Note: the PDK is modified. The flow below ran on IHP SG13G2 with a modified .lib file, in which the cells' delays, pin capacitances and power were randomly rescaled. The results are therefore not those of the original IHP SG13G2. The other PDK files (.lef, .gds, wire RC) are unchanged.

===== src/rtl/seed_host_ctrl.sv =====
// seed_host_ctrl: host-side initiator for the SEED128 core with one-entry result buffer and watchdog
module seed_host_ctrl #(
  parameter int TIMEOUT = 64,
  parameter int CNT_W   = 7
) (
  input  logic         i_Clk,
  input  logic         i_Rst,
  input  logic         i_fValid,
  output logic         o_fReady,
  input  logic [127:0] i_Key,
  input  logic [127:0] i_Data,
  input  logic         i_fDec,
  output logic         o_fValid,
  input  logic         i_fReady,
  output logic [127:0] o_Data,
  output logic         o_fErr,
  output logic [127:0] o_CoreText,
  output logic         o_CoreStart,
  output logic         o_CoreDec,
  input  logic [127:0] i_CoreText,
  input  logic         i_CoreDone
);
  localparam logic [1:0] IDLE  = 2'd0;
  localparam logic [1:0] START = 2'd1;
  localparam logic [1:0] KEY   = 2'd2;
  localparam logic [1:0] WAIT  = 2'd3;

  logic [1:0]       state, state_nxt;
  logic [127:0]     key_r, data_r;
  logic             dec_r;
  logic [CNT_W-1:0] wdog;
  logic             accept, expire, finish;

  // New requests only enter while idle with an empty buffer, so a result never overwrites one
  assign o_fReady    = (state == IDLE) && !o_fValid;
  assign accept      = i_fValid && o_fReady;
  assign expire      = wdog == CNT_W'(TIMEOUT - 1);
  assign finish      = (state == WAIT) && (i_CoreDone || expire);
  assign o_CoreStart = state == START;
  assign o_CoreText  = state == START ? data_r : state == KEY ? key_r : '0;
  assign o_CoreDec   = dec_r;

  // Next-state selection: START and KEY each last exactly one cycle
  always_comb begin
    state_nxt = state == IDLE  ? (accept ? START : IDLE) :
                state == START ? KEY :
                state == KEY   ? WAIT :
                finish         ? IDLE : WAIT;
  end

  // Sequencer state and captured request; later upstream changes are not observed
  always_ff @(posedge i_Clk or negedge i_Rst) begin
    if (!i_Rst) begin
      state  <= IDLE;
      key_r  <= '0;
      data_r <= '0;
      dec_r  <= 1'b0;
    end else begin
      state <= state_nxt;
      if (accept) begin
        key_r  <= i_Key;
        data_r <= i_Data;
        dec_r  <= i_fDec;
      end
    end
  end

  // Watchdog: cleared while the key is presented, counts every WAIT cycle
  always_ff @(posedge i_Clk or negedge i_Rst) begin
    if (!i_Rst) wdog <= '0;
    else if (state == KEY) wdog <= '0;
    else if (state == WAIT) wdog <= wdog + CNT_W'(1);
  end

  // Result buffer: done beats expiry; held stable until downstream accepts
  always_ff @(posedge i_Clk or negedge i_Rst) begin
    if (!i_Rst) begin
      o_fValid <= 1'b0;
      o_fErr   <= 1'b0;
      o_Data   <= '0;
    end else if (finish) begin
      o_fValid <= 1'b1;
      o_fErr   <= !i_CoreDone;
      o_Data   <= i_CoreDone ? i_CoreText : '0;
    end else if (o_fValid && i_fReady) begin
      o_fValid <= 1'b0;
      o_fErr   <= 1'b0;
      o_Data   <= '0;
    end
  end
endmodule


===== config.mk =====
export PLATFORM = ihp-sg13g2
export DESIGN_NAME = seed_host_ctrl
export DESIGN_NICKNAME = d
export VERILOG_FILES = /design/src/rtl/seed_host_ctrl.sv
export SDC_FILE = /design/constraint.sdc
export NUM_CORES = 1
export LEC_CHECK = 0
export BUFFER_PORTS_ARGS = -buffer_cell sg13g2_buf_2
export CAP_MARGIN = 10
export CORE_ASPECT_RATIO = 1.75
export CORE_MARGIN = 20
export CORE_UTILIZATION = 51
export DETAILED_ROUTE_END_ITERATION = 7
export LIB_FILES = /design/modified/sg13g2_stdcell_typ_1p20V_25C.lib
export PLACE_DENSITY = 0.89
export SLEW_MARGIN = 10
export SYNTH_ARGS = -nofsm -noshare
export SYNTH_HDL_FRONTEND = slang
export SYNTH_SLANG_ARGS = --single-unit

===== constraint.sdc =====
create_clock -name i_Clk -period 1 [get_ports i_Clk]
set_input_delay 0.1 -clock i_Clk [delete_from_list [all_inputs] [get_ports i_Clk]]
set_output_delay 0.1 -clock i_Clk [all_outputs]
set_load 0.02 [all_outputs]

===== ihp-sg13g2_excerpts/config.mk =====
# From ihp-sg13g2/config.mk (excerpt)
# A value set with ?= is a default, which the design's own settings replace.
export DONT_USE_CELLS += \
sg13g2_lgcp_1 \
sg13g2_sighold \
sg13g2_slgcp_1 \
sg13g2_dfrbp_2
export IO_PLACER_V ?= Metal2
export IO_PLACER_H ?= Metal3
export CORE_MARGIN ?= 17.5
export PLACE_DENSITY ?= 0.65
export MIN_ROUTING_LAYER    ?= Metal2
export MAX_ROUTING_LAYER    ?= Metal5

===== ihp-sg13g2_excerpts/tech.lef =====
# From ihp-sg13g2/lef/sg13g2_tech.lef (excerpt)
LAYER Metal2
  TYPE ROUTING ;
  DIRECTION VERTICAL ;
  PITCH 0.48 ;
  WIDTH 0.20 ;
END Metal2
LAYER Metal3
  TYPE ROUTING ;
  DIRECTION HORIZONTAL ;
  PITCH 0.42 ;
  WIDTH 0.20 ;
END Metal3
LAYER Metal4
  TYPE ROUTING ;
  DIRECTION VERTICAL ;
  PITCH 0.48 ;
  WIDTH 0.20 ;
END Metal4
LAYER Metal5
  TYPE ROUTING ;
  DIRECTION HORIZONTAL ;
  PITCH 0.42 ;
  WIDTH 0.20 ;
END Metal5
# From ihp-sg13g2/lef/sg13g2_stdcell.lef (excerpt)
SITE CoreSite
  CLASS CORE ;
  SIZE 0.48 BY 3.78 ;
END CoreSite

===== ihp-sg13g2_excerpts/setRC.tcl =====
# From ihp-sg13g2/setRC.tcl (excerpt)
# kohm/um and pF/um, for estimates until the routed wires are extracted.
set_layer_rc -layer Metal2 -resistance 2.53519E-03 -capacitance 1.69121E-04
set_layer_rc -layer Metal3 -resistance 1.54329E-03 -capacitance 1.82832E-04
set_layer_rc -layer Metal4 -resistance 6.31424E-04 -capacitance 1.66454E-04
set_layer_rc -layer Metal5 -resistance 6.84051E-04 -capacitance 8.57431E-05
set_wire_rc -signal -resistance 2.07259E-03 -capacitance 1.73072E-04
set_wire_rc -clock -resistance 2.48603E-03 -capacitance 1.44812E-04

===== ihp-sg13g2_excerpts/modified/cells.lib =====
/* modified .lib: these are not the original PDK's values */
/* Excerpt of the modified library that the flow read. Cells: for some kinds of gate, the type with
   the most total area after synthesis (run 1). Some cells of the worst setup path after synthesis
   (run 1) are included. Some of that path's arcs have their delay table, with only the index points
   near the path's slews and loads. Of an arc's conditions, only those that set its delay on the
   path are kept. The other tables are samples, cut to their first index points. Other cells,
   attributes and tables are omitted. */
/* /design/modified/sg13g2_stdcell_typ_1p20V_25C.lib (modified) */
library (sg13g2_stdcell_typ_1p20V_25C) {
  delay_model : table_lookup;
  capacitive_load_unit (1,pf);
  leakage_power_unit : "1pW";
  time_unit : "1ns";
  voltage_unit : "1V";
  input_threshold_pct_fall : 50;
  input_threshold_pct_rise : 50;
  nom_voltage : 1.2;
  output_threshold_pct_fall : 50;
  output_threshold_pct_rise : 50;
  slew_lower_threshold_pct_fall : 20;
  slew_lower_threshold_pct_rise : 20;
  slew_upper_threshold_pct_fall : 80;
  slew_upper_threshold_pct_rise : 80;
  power_lut_template (POWER_7x7ds1) {
    variable_1 : input_transition_time;
    variable_2 : total_output_net_capacitance;
  }
  lu_table_template (TIMING_DELAY_7x7ds1) {
    variable_1 : input_net_transition;
    variable_2 : total_output_net_capacitance;
  }
  power_lut_template (passive_POWER_7x1ds1) {
    variable_1 : input_transition_time;
  }
  cell (sg13g2_a22oi_1) {
    area : 10.8486;
    cell_leakage_power : 204.132;
    pin (Y) {
      direction : "output";
      function : "!((A1*A2)+(B1*B2))";
      max_capacitance : 0.3;
      timing () {
        related_pin : "A1";
        timing_sense : negative_unate;
        timing_type : combinational;
        cell_rise (TIMING_DELAY_7x7ds1) {
          index_1 ("0.0186, 0.0966");
          index_2 ("0.001, 0.0234, 0.039");
          values ( \
            "0.0335267, 0.115041, 0.170959", \
            "0.0508574, 0.135691, 0.19184" \
          );
        }
      }
      internal_power () {
        related_pin : "B2";
        rise_power (POWER_7x7ds1) {
          index_1 ("0.0186, 0.0966, 0.174");
          index_2 ("0.001, 0.0234");
          values ( \
            "0.00273246, 0.00299048", \
            "0.00245284, 0.00275172", \
            "0.00250818, 0.00273122" \
          );
        }
      }
    }
    pin (A1) {
      direction : "input";
      capacitance : 0.00325879;
    }
    pin (A2) {
      direction : "input";
      capacitance : 0.00325047;
    }
    pin (B1) {
      direction : "input";
      capacitance : 0.00318976;
    }
    pin (B2) {
      direction : "input";
      capacitance : 0.00316616;
    }
  }
  cell (sg13g2_and4_1) {
    area : 14.5152;
    cell_leakage_power : 177.734;
    pin (X) {
      direction : "output";
      function : "(A*B*C*D)";
      max_capacitance : 0.3;
      timing () {
        related_pin : "A";
        timing_sense : positive_unate;
        timing_type : combinational;
        cell_rise (TIMING_DELAY_7x7ds1) {
          index_1 ("0.0186, 0.0966");
          index_2 ("0.001, 0.0234");
          values ( \
            "0.0898886, 0.155354", \
            "0.113649, 0.179656" \
          );
        }
      }
    }
    pin (A) {
      direction : "input";
      capacitance : 0.00293851;
    }
    pin (B) {
      direction : "input";
      capacitance : 0.00309478;
    }
    pin (C) {
      direction : "input";
      capacitance : 0.00308908;
    }
    pin (D) {
      direction : "input";
      capacitance : 0.00309895;
    }
  }
  cell (sg13g2_buf_2) {
    area : 9.072;
    cell_leakage_power : 275.948;
    pin (X) {
      direction : "output";
      function : "A";
      max_capacitance : 0.6;
      timing () {
        related_pin : "A";
        timing_sense : positive_unate;
        timing_type : combinational;
        cell_rise (TIMING_DELAY_7x7ds1) {
          index_1 ("0.0186, 0.0966");
          index_2 ("0.001, 0.0468");
          values ( \
            "0.0476581, 0.107272", \
            "0.0794821, 0.140015" \
          );
        }
      }
    }
    pin (A) {
      direction : "input";
      capacitance : 0.00225256;
    }
  }
  cell (sg13g2_buf_4) {
    area : 14.5152;
    pin (X) {
      direction : "output";
      function : "A";
      max_capacitance : 1.2;
      timing () {
        related_pin : "A";
        timing_sense : positive_unate;
        timing_type : combinational;
        cell_rise (TIMING_DELAY_7x7ds1) {
          index_1 ("0.0186, 0.0966");
          index_2 ("0.001, 0.0936");
          values ( \
            "0.0602333, 0.124501", \
            "0.0956777, 0.160951" \
          );
        }
      }
    }
    pin (A) {
      direction : "input";
      capacitance : 0.00318385;
    }
  }
  cell (sg13g2_dfrbpq_1) {
    area : 48.9888;
    cell_leakage_power : 1291.61;
    pin (Q) {
      direction : "output";
      function : "IQ";
      max_capacitance : 0.3;
      timing () {
        related_pin : "CLK";
        timing_sense : non_unate;
        timing_type : rising_edge;
        cell_rise (TIMING_DELAY_7x7ds1) {
          index_1 ("0.0186, 0.0966, 0.174");
          index_2 ("0.001, 0.0234, 0.039");
          values ( \
            "0.109418, 0.155089, 0.18541", \
            "0.135718, 0.181791, 0.212194", \
            "0.153686, 0.199675, 0.23007" \
          );
        }
      }
    }
    pin (CLK) {
      direction : "input";
      capacitance : 0.00288047;
      internal_power () {
        rise_power (passive_POWER_7x1ds1) {
          index_1 ("0.0186, 0.0966");
          values ( \
            "0.00651761, 0.00628969" \
          );
        }
      }
    }
    pin (D) {
      direction : "input";
      capacitance : 0.0014764;
    }
    pin (RESET_B) {
      direction : "input";
      capacitance : 0.00529013;
    }
    ff (IQ,IQN) {
      clear : "RESET_B'";
      clocked_on : "CLK";
      next_state : "D";
    }
  }
  cell (sg13g2_inv_1) {
    area : 5.4432;
    cell_leakage_power : 78.754;
    pin (Y) {
      direction : "output";
      function : "!(A)";
      max_capacitance : 0.3;
      timing () {
        related_pin : "A";
        timing_sense : negative_unate;
        timing_type : combinational;
        cell_rise (TIMING_DELAY_7x7ds1) {
          index_1 ("0.0186, 0.0966");
          index_2 ("0.001, 0.0234");
          values ( \
            "0.0230325, 0.0950845", \
            "0.0446134, 0.142664" \
          );
        }
      }
    }
    pin (A) {
      direction : "input";
      capacitance : 0.00361299;
    }
  }
  cell (sg13g2_mux2_1) {
    area : 18.144;
    cell_leakage_power : 423.703;
    pin (X) {
      direction : "output";
      function : "(!S*A0)+(S*A1)";
      max_capacitance : 0.3;
      timing () {
        related_pin : "S";
        timing_sense : negative_unate;
        timing_type : combinational;
        when : "(A0 * !A1)";
        cell_fall (TIMING_DELAY_7x7ds1) {
          index_1 ("0.0186, 0.0966");
          index_2 ("0.001, 0.0234");
          values ( \
            "0.0914806, 0.135091", \
            "0.113515, 0.157078" \
          );
        }
      }
      internal_power () {
        related_pin : "S";
        rise_power (POWER_7x7ds1) {
          index_1 ("0.0186, 0.0966, 0.174");
          index_2 ("0.001, 0.0234");
          values ( \
            "0.00707988, 0.00737675", \
            "0.00700864, 0.00729045", \
            "0.0069843, 0.00721089" \
          );
        }
      }
    }
    pin (A0) {
      direction : "input";
      capacitance : 0.00330885;
    }
    pin (A1) {
      direction : "input";
      capacitance : 0.00343269;
    }
    pin (S) {
      direction : "input";
      capacitance : 0.00600987;
    }
  }
  cell (sg13g2_nand2_1) {
    area : 7.2576;
    pin (Y) {
      direction : "output";
      function : "!(A*B)";
      max_capacitance : 0.3;
      timing () {
        related_pin : "B";
        timing_sense : negative_unate;
        timing_type : combinational;
        cell_rise (TIMING_DELAY_7x7ds1) {
          index_1 ("0.0186, 0.0966");
          index_2 ("0.001, 0.0234");
          values ( \
            "0.019065, 0.0649706", \
            "0.0376104, 0.0961006" \
          );
        }
      }
    }
    pin (A) {
      direction : "input";
      capacitance : 0.00369399;
    }
    pin (B) {
      direction : "input";
      capacitance : 0.00381199;
    }
  }
  cell (sg13g2_nand3b_1) {
    area : 12.7008;
    cell_leakage_power : 185.643;
    pin (Y) {
      direction : "output";
      function : "!(!A_N*B*C)";
      max_capacitance : 0.3;
    }
    pin (A_N) {
      direction : "input";
      capacitance : 0.00284488;
    }
    pin (B) {
      direction : "input";
      capacitance : 0.00380556;
    }
    pin (C) {
      direction : "input";
      capacitance : 0.003827;
    }
  }
  cell (sg13g2_nor2b_1) {
    area : 9.072;
    cell_leakage_power : 175.848;
    pin (Y) {
      direction : "output";
      function : "!(A+!B_N)";
      max_capacitance : 0.3;
      timing () {
        related_pin : "A";
        timing_sense : negative_unate;
        timing_type : combinational;
        cell_fall (TIMING_DELAY_7x7ds1) {
          index_1 ("0.0186, 0.0966");
          index_2 ("0.001, 0.0234, 0.039");
          values ( \
            "0.0166173, 0.0560215, 0.0822404", \
            "0.0327402, 0.0910389, 0.119535" \
          );
        }
      }
    }
    pin (A) {
      direction : "input";
      capacitance : 0.00371282;
    }
    pin (B_N) {
      direction : "input";
      capacitance : 0.00287773;
    }
  }
  cell (sg13g2_o21ai_1) {
    area : 9.072;
    cell_leakage_power : 239.35;
    pin (Y) {
      direction : "output";
      function : "!((A1+A2)*B1)";
      max_capacitance : 0.3;
      timing () {
        related_pin : "A1";
        timing_sense : negative_unate;
        timing_type : combinational;
        cell_rise (TIMING_DELAY_7x7ds1) {
          index_1 ("0.0186, 0.0966, 0.174");
          index_2 ("0.001, 0.0234, 0.039");
          values ( \
            "0.0581521, 0.194555, 0.287956", \
            "0.082953, 0.222748, 0.316395", \
            "0.0990791, 0.246876, 0.340865" \
          );
        }
      }
    }
    pin (A1) {
      direction : "input";
      capacitance : 0.00404586;
    }
    pin (A2) {
      direction : "input";
      capacitance : 0.00400872;
    }
    pin (B1) {
      direction : "input";
      capacitance : 0.00385156;
    }
  }
  cell (sg13g2_or3_1) {
    area : 12.7008;
    cell_leakage_power : 290.177;
    pin (X) {
      direction : "output";
      function : "(A+B+C)";
      max_capacitance : 0.3;
      timing () {
        related_pin : "A";
        timing_sense : positive_unate;
        timing_type : combinational;
        cell_rise (TIMING_DELAY_7x7ds1) {
          index_1 ("0.0186, 0.0966");
          index_2 ("0.001, 0.0234, 0.039");
          values ( \
            "0.060683, 0.124265, 0.165353", \
            "0.0991155, 0.163068, 0.204118" \
          );
        }
      }
    }
    pin (A) {
      direction : "input";
      capacitance : 0.00308713;
    }
    pin (B) {
      direction : "input";
      capacitance : 0.00300788;
    }
    pin (C) {
      direction : "input";
      capacitance : 0.00285967;
    }
  }
  cell (sg13g2_xnor2_1) {
    area : 14.5152;
    cell_leakage_power : 455.755;
    pin (Y) {
      direction : "output";
      function : "!(A^B)";
      max_capacitance : 0.3;
      timing () {
        related_pin : "A";
        timing_sense : non_unate;
        timing_type : combinational;
        cell_rise (TIMING_DELAY_7x7ds1) {
          index_1 ("0.0186, 0.0966, 0.174");
          index_2 ("0.001, 0.0234, 0.039");
          values ( \
            "0.0337256, 0.115577, 0.171335", \
            "0.0508014, 0.135521, 0.191505", \
            "0.0614093, 0.152748, 0.209215" \
          );
        }
      }
    }
    pin (A) {
      direction : "input";
      capacitance : 0.0053407;
    }
    pin (B) {
      direction : "input";
      capacitance : 0.00483389;
    }
  }
}

The following results are with the modified .lib, not the original.
==> The excerpt's cells in the synthesized netlist (run 1) <==
{ "synth_cell_usage": {"columns": ["cell", "n", "total_area_um2"], "rows": [
  ["dfrbpq_1", 396, 19399.6],
  ["mux2_1", 257, 4663.0],
  ["a22oi_1", 257, 2788.1],
  ["nand3b_1", 130, 1651.1],
  ["o21ai_1", 139, 1261.0],
  ["inv_1", 132, 718.5],
  ["buf_2", 63, 571.5],
  ["buf_4", 12, 174.2],
  ["nand2_1", 6, 43.5],
  ["or3_1", 3, 38.1],
  ["nor2b_1", 4, 36.3],
  ["and4_1", 1, 14.5],
  ["xnor2_1", 1, 14.5],
  ["types not in the excerpt (12)", 82, 827.4],
  ["all cells", 1483, 32201.3]
]} }

==> Worst setup path after synthesis (run 1), arc by arc <==
OpenSTA, ideal clock, no wires.
{ "synth_path_start": {"kind": "register -> register", "launch_clk_at_ns": 0.0000} }
{ "synth_arcs": {"columns": ["cell", "arc", "edges", "input_transition_ns", "fanout", "load_pF", "cell_delay_ns"], "rows": [
  ["dfrbpq_1", "CLK->Q", "rise->rise", 0.0000, 2, 0.0223, 0.1465],
  ["buf_2", "A->X", "rise->rise", 0.0692, 5, 0.0178, 0.0904],
  ["nor2b_1", "A->Y", "rise->fall", 0.0419, 2, 0.0074, 0.0344],
  ["nand2_1", "B->Y", "fall->rise", 0.0277, 2, 0.0043, 0.0281],
  ["buf_2", "A->X", "rise->rise", 0.0233, 8, 0.0194, 0.0735],
  ["buf_4", "A->X", "rise->rise", 0.0432, 10, 0.0524, 0.1072],
  ["buf_4", "A->X", "rise->rise", 0.0582, 10, 0.0606, 0.1200],
  ["mux2_1", "S->X", "rise->fall", 0.0650, 1, 0.0015, 0.1056]
]} }
{ "synth_path_end": {"t_arrival_ns": 0.7056, "required_time_ns": 0.9175, "setup_slack_ns": 0.2118} }

The following results are with the modified .lib, not the original.
==> results of run 1 <==
flip-flops by register name, indices dropped and copies added, names as in the netlist:
signal and cells:
data_r 128, key_r 128, o_Data 128, wdog 7, state 2, o_CoreDec 1
o_fErr 1, o_fValid 1
worst max path at each step:
stage,from,end,slack (ns),cells past startpoint
2_1_floorplan,o_fValid,key_r[100],0.21,7
3_3_place_gp,i_fValid,data_r[87],0.03,7
3_5_place_dp,i_fValid,key_r[110],0.0004,7
4_1_cts,state[0],o_CoreText[83],-0.08,8
5_1_grt,state[0],o_CoreText[71],-0.18,8
6_report,state[0],o_CoreText[71],-0.13,8
what timing repair did:
action	4_1_cts	5_1_grt
hold buffers	253	18
cloned	0	0
setup buffers	13	24
gates resized for setup	229	274
setup endpoints to repair	129	287
pin swaps	87	56
hold endpoints to repair	253	18
layout make-up:
class / instances / area [µm²]
Sequential cell: 396 / 19400
Timing Repair Buffer: 1298 / 16900
Fill cell: 1579 / 11500
Multi-Input combinational cell: 818 / 10700
Clock buffer: 65 / 2950
Inverter: 132 / 896
Clock inverter: 1 / 10.9
worst reg2reg max path: stages, from the launching register on:
cell and delay, ns:
dfrbpq_2 0.14, buf_1 0.06, buf_2 0.08, nor2_1 0.09
nand2_2 0.08, buf_2 0.09, buf_8 0.08, buf_2 0.11
buf_2 0.12, mux2_1 0.11
power breakdown:
group | switching [mW] | internal (mW) | total, mW
registers | 5.02 | 18.9 | 24.0
logic | 16.3 | 12.3 | 28.6
clock network | 5.15 | 7.20 | 12.4
total | 26.5 | 38.4 | 64.9
placed cells by master, fill, tap and decap left out, drive strengths merged:
cell type,count
a21o,2
a21oi,4
a22oi,257
and3,1
and4,1
buf,1092
dfrbpq,396
dlygate4sd3,271
inv,133
mux2,257
nand2,6
nand2b,2
nand3,3
nand3b,130
nand4,1
nor2,2
nor2b,4
nor3,3
o21ai,139
or2,2
or3,3
xnor2,1
stage by stage:
step | cell area [µm²] | hold WS [ns] | power (mW)
after floorplan | 32200 | 0.168 | 32.4
after global placement | 39500 | 0.203 | 40.1
after detailed placement | 39500 | 0.210 | 41.1
after CTS | 48600 | 0.0000259 | 57.2
after global routing | 50900 | -0.0216 | 66.4
final | 50900 | 0.0205 | 64.9
cell families after synthesis:
group	count (synthesis)	share of synthesized area, %
xor+xnor	1	0.0451
compound gates	402	12.8
simple gates	158	5.96
flops	396	60.2
buf+inv	269	6.50
mux	257	14.5
routing by layer:
metal / up-vias / global-route usage [%]
Metal5: - / 0.0370
Metal4: 114 / 4.81
Metal3: 2413 / 26.7
Metal2: 10500 / 45.8
Metal1: 8157 / -
==> impl_metrics.tcl, run 1 <==
set metrics [dict create \
    cp.arrival_ns 1.03 \
    initial_core_util_pct 51.7 \
    r2r-start "state[0]" \
    core_area_um2 62400 \
    layout_setup_ws_ns -0.128 \
    num_vias 21200 \
    wl_metal2_um 61200 \
    path_delay_family "buffers and inverters" \
    synth_top_area_share_pct 60.2 \
    grt_max_degree 9 \
    cts.path.max_buffers 3 \
    crit_fanout 7 \
    worstSetupEndpointType "output port" \
    htreeDepth 3 \
    synth.most_common_cell "dfrbpq_1" \
    synth.avg_cell_area_um2 21.7 \
    antennaDiodeCount 0 \
    die_h_um 372 \
    final_cells 2710 \
    max_stage_delay_ns 0.14 \
    crit_type "reg2out" \
    cp-start-kind "flip-flop" \
    finClkSkew_ns 0.00865 \
    avgViaCountPerCell 7.80 \
    clockRootBuffer "buf_16" \
    r2r_end "data_r[98]" \
    synth_common_cells "dfrbpq_1, a22oi_1, mux2_1" \
    ff2ff_path_depth 9 \
    port_buffers 650 \
    grt_pass1_wl_um 176000 \
    min_path_cells 2 \
    fp-row-count 87 \
    dr.first_iter.drc_count 2513 \
    grt_overflow 0 \
    drv_fanout 0 \
    ys_seq_elements 396 \
    pre_cts_slack_ns 0.000394 \
    relSlewSlack_pct 88.1 \
    cts_tree "built" \
    numCtsBuffers 59 \
    synth_warnings 1 \
    finalNetCount 3095 \
    synth_cells 1483 \
    final_util_pct 81.6 \
    min_from "i_Data[0]" \
    ir_worst_vdd_v 0.0316 \
    power.density_nw_per_um2 1280 \
    seq_area_frac_synth_pct 60.2 \
    whs_endpoint "data_r[0]" \
    period_share_pct 113 \
    yosys_most_used_dff "dfrbpq_1" \
    layout-drive-gt1-share_pct 38.0 \
    clock-sinks 396 \
    avgRoutedWirePerCell_um 52.5 \
    wl_metal4_um 22800 \
    area_growth_pct 57.9 \
    grt_pass1_vias 19300 \
    rsz0062_at_grt "yes" \
    setup_violations 100 \
    cp_num_buf_inv 6 \
    crit_path_frequent_cell "buf_8" \
    run_status "complete, but fails checks" \
    gp_congestion 0.668 \
    violations "setup timing" \
    worst_pin_slew_ns 0.298 \
    synth_area_um2 32200 \
    drv_slew 0 \
    tapCellCount 0 \
    final_hold_viol_count 0 \
    fmaxAchievable_ghz 0.887 \
    clk_pin_slew_ns 0.02 \
    antenna_found_initial 0 \
    p_leak_nw 2280 \
    synth_area_leaders "dfrbpq_1, mux2_1, a22oi_1, nand3b_1, o21ai_1" \
    drc 0 \
    drv_cap 0 \
    clkLatencyLatePin_ns 0.23 \
    dp_hpwl_um 75300 \
    min_path_type "in2reg" \
    syn_nets 1873 \
    worstPathRequired_ns 0.90 \
    synth_cell_types 25 \
    synth_top_cell_by_area "dfrbpq_1" \
    detail-route-antenna-nets 0 \
    crit_path_cell_trace "buf_8 -> nor2b_2 -> buf_8 -> buf_16 -> buf_16 -> a22oi_1 -> inv_2 -> buf_8" \
    ioPinCount 651 \
    fp.dieW_um 230 \
    place_inst 2342 \
    timing.reg2reg.setup_slack_ns -0.03 \
    routed_wl_um 142000 \
    fin_crit_ns 1.13 \
    setup_tns_ns -2.49 \
    top_layer_used "Metal5" \
    crit_slowest_cell "dfrbpq_2" \
    metal3WireLength_um 57600 \
    grt_use_total_pct 18.8 \
    firstDrtPassIters 5 \
    die-area_um2 85700 \
]
No activity file was read; power rests on OpenSTA's default activity.
==> run 2, diff against run 1 <==
Settings changed: CORE_UTILIZATION 51 to 46, PLACE_DENSITY 0.89 to 0.85.
Clock period 1 ns to 0.9 ns, I/O delays scaled along.
The following results are with the modified .lib, not the original.
==> impl_metrics.tcl, run 2 (synthesis gave the netlist of run 1 again) <==
set metrics [dict create \
    final_cell_mix "buf_2, dfrbpq_1, dlygate4sd3_1, a22oi_1, mux2_1" \
    switching_power_mw 29.9 \
    p_sw_share_pct 40.6 \
    fin_area_um2 53000 \
    clockRootBuffer "buf_16" \
    drv_cap 0 \
    grt_max_degree 9 \
    finClkSkew_ns 0.00688 \
    dp_hpwl_um 76600 \
    p_int_mw 43.8 \
    cp_num_cells 9 \
    ir_worst_vdd_v 0.0308 \
    relSlewSlack_pct 90.0 \
    cp_num_buf_inv 7 \
    worstPathRequired_ns 0.81 \
    finalNetCount 3170 \
    crit_slowest_cell "dfrbpq_2" \
    violations "setup timing" \
    clock-sinks 396 \
    setup_tns_ns -12.76 \
    fp-row-count 91 \
    layout_commonest_cell "buf_2" \
    clkLatencyLatePin_ns 0.23 \
    ff2ff_path_depth 10 \
    crit_end "o_CoreText[75]" \
    grt_pass1_wl_um 181000 \
    firstDrtPassIters 5 \
    htreeDepth 3 \
    fmaxAchievable_ghz 0.933 \
    initial_core_util_pct 46.9 \
    gp_congestion 0.712 \
    worst_pin_slew_ns 0.251 \
    drv_slew 0 \
    crit_fanout 8 \
    r2r-start "state[0]" \
    area_growth_pct 64.5 \
    cts.path.max_buffers 3 \
    grt_overflow 0 \
    path_delay_family "buffers and inverters" \
    die_h_um 390 \
    numCtsBuffers 59 \
    p_seq_share_pct 36.2 \
    die-area_um2 93600 \
    worstSetupEndpointType "output port" \
    cp.arrival_ns 0.98 \
    grt_pass1_vias 19600 \
    p_comb_share_pct 45.2 \
    routed_wl_um 147000 \
    setup_violations 207 \
    clk_pin_slew_ns 0.02 \
    crit_path_cell_trace "buf_2 -> nor2b_2 -> buf_8 -> buf_16 -> buf_16 -> buf_2 -> a22oi_1 -> inv_2 -> buf_8" \
    num_vias 21500 \
    cp-startpoint "state[1]" \
    drv_fanout 0 \
    cts_tree "built" \
    layout-drive-gt1-share_pct 38.5 \
    period_share_pct 119 \
    detail-route-antenna-nets 0 \
    ioPinCount 651 \
    drc 0 \
    clockPowerShare_pct 18.6 \
    core_area_um2 68700 \
    grt_use_total_pct 17.5 \
    p_leak_nw 2720 \
    avgViaCountPerCell 7.70 \
    fp.dieW_um 240 \
    tapCellCount 0 \
    dr.first_iter.drc_count 3001 \
    port_buffers 650 \
    r2r_end "o_Data[30]" \
    reg_top3 "data_r (128), key_r (128), o_Data (128)" \
    placed_cell_area_um2 39500 \
    fin_crit_ns 1.07 \
    run_status "complete, but fails checks" \
    cp-start-kind "flip-flop" \
    avgRoutedWirePerCell_um 52.6 \
    min_path_type "in2reg" \
    final_hold_viol_count 0 \
    power.density_nw_per_um2 1390 \
    rsz0062_at_grt "yes" \
    antenna_found_initial 1 \
    layout_setup_ws_ns -0.171 \
    timing.reg2reg.setup_slack_ns -0.09 \
    crit_type "reg2out" \
    max_stage_delay_ns 0.13 \
]
## run 2: cell types whose count changed in the layout (fill, tap and decap cells not counted), sizes merged
cell         change
buf              +1
dlygate4sd3     +74
antennanp        +1
## run 2: area by class of cell
| class | instances | area [µm²] |
|---|---|---|
| sequential | 396 | 19400 |
| timing repair buffer | 1373 | 19000 |
| fill | 1941 | 15700 |
| multi-input combinational | 818 | 10700 |
| clock buffer | 65 | 2950 |
| inverter | 132 | 900 |
| clock inverter | 1 | 10.9 |
| antenna | 1 | 5.44 |
## run 2: metrics by stage
| step | util (%) | worst slack (ns) | total power, mW | instances | hold WS, ns |
|---|---|---|---|---|---|
| after floorplan | - | 0.112 | 36.0 | 1483 | 0.158 |
| after global placement | 57.4 | -0.0314 | 44.7 | 2336 | 0.208 |
| after detailed placement | 57.5 | -0.0762 | 45.8 | 2338 | 0.210 |
| after global routing | 77.1 | -0.253 | 75.5 | 2786 | -0.0100 |
| after CTS | 73.7 | -0.117 | 64.1 | 2765 | 0.000930 |
| final | 77.1 | -0.171 | 73.7 | 2786 | 0.0315 |
## run 2: what timing repair did
item	in CTS	in global routing
setup endpoints to repair	221	479
setup buffers	22	27
resized for setup	301	335
hold buffers	342	3
endpoints found under the hold margin	342	3
pin swaps	89	95
gates cloned	0	0
## run 2: how the worst min path moves through the flow
stage               startpoint     endpoint  slack [ns]  depth (start not counted)
2_1_floorplan            i_Rst    data_r[0]        0.16                          0
3_3_place_gp         o_CoreDec    o_CoreDec        0.21                          1
3_5_place_dp        data_r[51]   data_r[51]        0.21                          1
4_1_cts         i_CoreText[42]   o_Data[42]      0.0009                          3
5_1_grt         i_CoreText[11]   o_Data[11]       -0.01                          3
6_report       i_CoreText[116]  o_Data[116]        0.03                          3
## run 2: power groups by stage
stage / clock network, mW / registers [mW] / logic [mW]
floorplan: 0 / 25.1 / 10.8
global placement: 0 / 24.7 / 20.0
detailed placement: 0 / 25.0 / 20.8
CTS: 13.0 / 25.1 / 26.0
global route: 14.1 / 27.0 / 34.4
finish: 13.7 / 26.7 / 33.3
## run 2: per-layer routing
metal / GRT usage [%] / up-vias / routed length (µm) / share of wire (%)
Metal5: 0.0367 / - / 473 / 0.32
Metal4: 3.67 / 77 / 23600 / 16
Metal3: 25.1 / 2487 / 59400 / 41
Metal2: 43.4 / 10600 / 63200 / 43
Metal1: - / 8327 / - / -
## run 2: tightest hold or removal path: stages
cell and delay, ns:
buf_2 0.05, a22oi_1 0.04, o21ai_1 0.03
==> run 3, diff against run 2 <==
Settings changed: RECOVER_POWER set to 50.
The following results are with the modified .lib, not the original.
==> impl_metrics.tcl, run 3 (synthesis gave the netlist of run 1 again) <==
set metrics [dict create \
    run_status "complete, but fails checks" \
    violations "setup timing" \
    die-area_um2 93600 \
    crit_type "reg2out" \
    initial_core_util_pct 46.9 \
    ff2ff_path_depth 10 \
    crit_slowest_cell "dfrbpq_2" \
    htreeDepth 3 \
    r2r_end "o_Data[96]" \
    drv_cap 0 \
    path_delay_family "buffers and inverters" \
    cts_tree "built" \
    fin_area_um2 52800 \
    tapCellCount 0 \
    grt_use_total_pct 17.5 \
    min_path_type "in2reg" \
    p_seq_share_pct 36.4 \
    clkLatencyLatePin_ns 0.23 \
    layout_commonest_cell "buf_2" \
    grt_pass1_vias 19600 \
    drv_slew 0 \
    grt_max_degree 9 \
    core_area_um2 68700 \
    gp_congestion 0.712 \
    dr.first_iter.drc_count 2954 \
    placed_cell_area_um2 39500 \
    p_sw_share_pct 40.7 \
    switching_power_mw 29.9 \
    final_hold_viol_count 0 \
    final_cell_mix "buf_2, dfrbpq_1, dlygate4sd3_1, a22oi_1, mux2_1" \
    drv_fanout 0 \
    final_util_pct 76.8 \
    finClkSkew_ns 0.00734 \
    detail-route-antenna-nets 0 \
    num_vias 21500 \
    cts.path.max_buffers 3 \
    numCtsBuffers 59 \
    area_growth_pct 63.9 \
    cp_num_buf_inv 7 \
    min_from "i_CoreText[116]" \
    fmaxAchievable_ghz 0.935 \
    p_comb_share_pct 45.0 \
    min_path_cells 3 \
    place_inst 2338 \
    avgViaCountPerCell 7.72 \
    ioPinCount 651 \
    drc 0 \
    die_h_um 390 \
    finalNetCount 3170 \
    antenna_found_initial 1 \
    p_leak_nw 2710 \
    r2r-start "state[0]" \
    worst_pin_slew_ns 0.257 \
    crit_fanout 8 \
    clock-sinks 396 \
    grt_pass1_wl_um 181000 \
    relSlewSlack_pct 89.8 \
    avgRoutedWirePerCell_um 52.6 \
    dp_hpwl_um 76600 \
    worstSetupEndpointType "output port" \
    setup_violations 207 \
    layout-drive-gt1-share_pct 34.5 \
    rsz0062_at_grt "yes" \
    fp-row-count 91 \
    timing.reg2reg.setup_slack_ns -0.08 \
    worstPathRequired_ns 0.81 \
    layout_setup_ws_ns -0.169 \
    clockPowerShare_pct 18.7 \
    clk_pin_slew_ns 0.02 \
    whs_endpoint "o_Data[116]" \
    fp.dieW_um 240 \
    grt_overflow 0 \
    p_int_mw 43.5 \
    firstDrtPassIters 5 \
    cp.arrival_ns 0.98 \
    port_buffers 650 \
    ir_worst_vdd_v 0.0310 \
    crit_path_cell_trace "buf_2 -> nor2b_2 -> buf_8 -> buf_16 -> buf_16 -> buf_2 -> a22oi_1 -> inv_2 -> buf_8" \
    period_share_pct 119 \
    fin_crit_ns 1.07 \
    final_cells 2786 \
    cp-start-kind "flip-flop" \
    power.density_nw_per_um2 1390 \
    reg_top3 "data_r (128), key_r (128), o_Data (128)" \
    max_stage_delay_ns 0.13 \
    routed_wl_um 147000 \
    clockRootBuffer "buf_16" \
]
==> run 3: changes by cell type in the layout (fill, tap and decap cells not counted) <==
cell / delta
buf_1: +111
buf_2: -111
==> run 3: tightest hold or removal path, delay by kind of cell <==
family / cells / cell delay, ns
buffers and inverters: 1 / 0.05
AOI/OAI and AO/OA: 2 / 0.07
==> run 3: final cells by class <==
cell class,instances,area [µm²]
clock inverters,1,10.9
flip-flops and latches,396,19400
inverters,132,900
multi-input cells,818,10700
diodes,1,5.44
clock buffers,65,2950
fillers,2030,15900
repair buffers,1373,18800
==> run 3: through the flow <==
step                worst slack, ns  hold WS (ns)  setup TNS, ns  total power, mW
finish                       -0.169        0.0307         -12.46             73.3
global route                 -0.253       -0.0100         -26.77             75.2
floorplan                     0.112         0.158              0             36.0
detailed placement          -0.0762         0.210          -6.22             45.8
global placement            -0.0314         0.208          -1.80             44.7
CTS                          -0.117      0.000930         -10.96             64.1
==> run 3: per-layer routing <==
layer / global-route usage [%] / vias up / wire (µm)
Metal1: - / 8329 / -
Metal4: 3.67 / 92 / 24000
Metal3: 25.1 / 2499 / 59100
Metal5: 0.0367 / - / 547
Metal2: 43.4 / 10600 / 62900
==> run 3: power groups by stage <==
stage / registers, mW / clock network, mW / logic (mW)
floorplan: 25.1 / 0 / 10.8
global placement: 24.7 / 0 / 20.0
detailed placement: 25.0 / 0 / 20.8
CTS: 25.1 / 13.0 / 26.0
global route: 27.0 / 14.1 / 34.1
finish: 26.7 / 13.7 / 33.0
==> run 3: timing repair <==
item,in CTS,in global routing
endpoints found under the hold margin,342,3
setup buffers,22,27
gates resized for setup,301,335
setup endpoints to repair,221,479
hold buffers,342,3
pin swaps,89,95
==> run 3: worst max-delay path by stage <==
stage             start              to  slack [ns]  depth (start not counted)
6_report       state[1]  o_CoreText[75]       -0.17                          9
5_1_grt        state[1]  o_CoreText[75]       -0.25                          9
4_1_cts        state[1]  o_CoreText[64]       -0.12                          8
3_5_place_dp   i_fValid      key_r[114]       -0.08                          7
3_3_place_gp   state[1]   o_CoreText[2]       -0.03                          7
2_1_floorplan  o_fValid      key_r[100]        0.11                          7
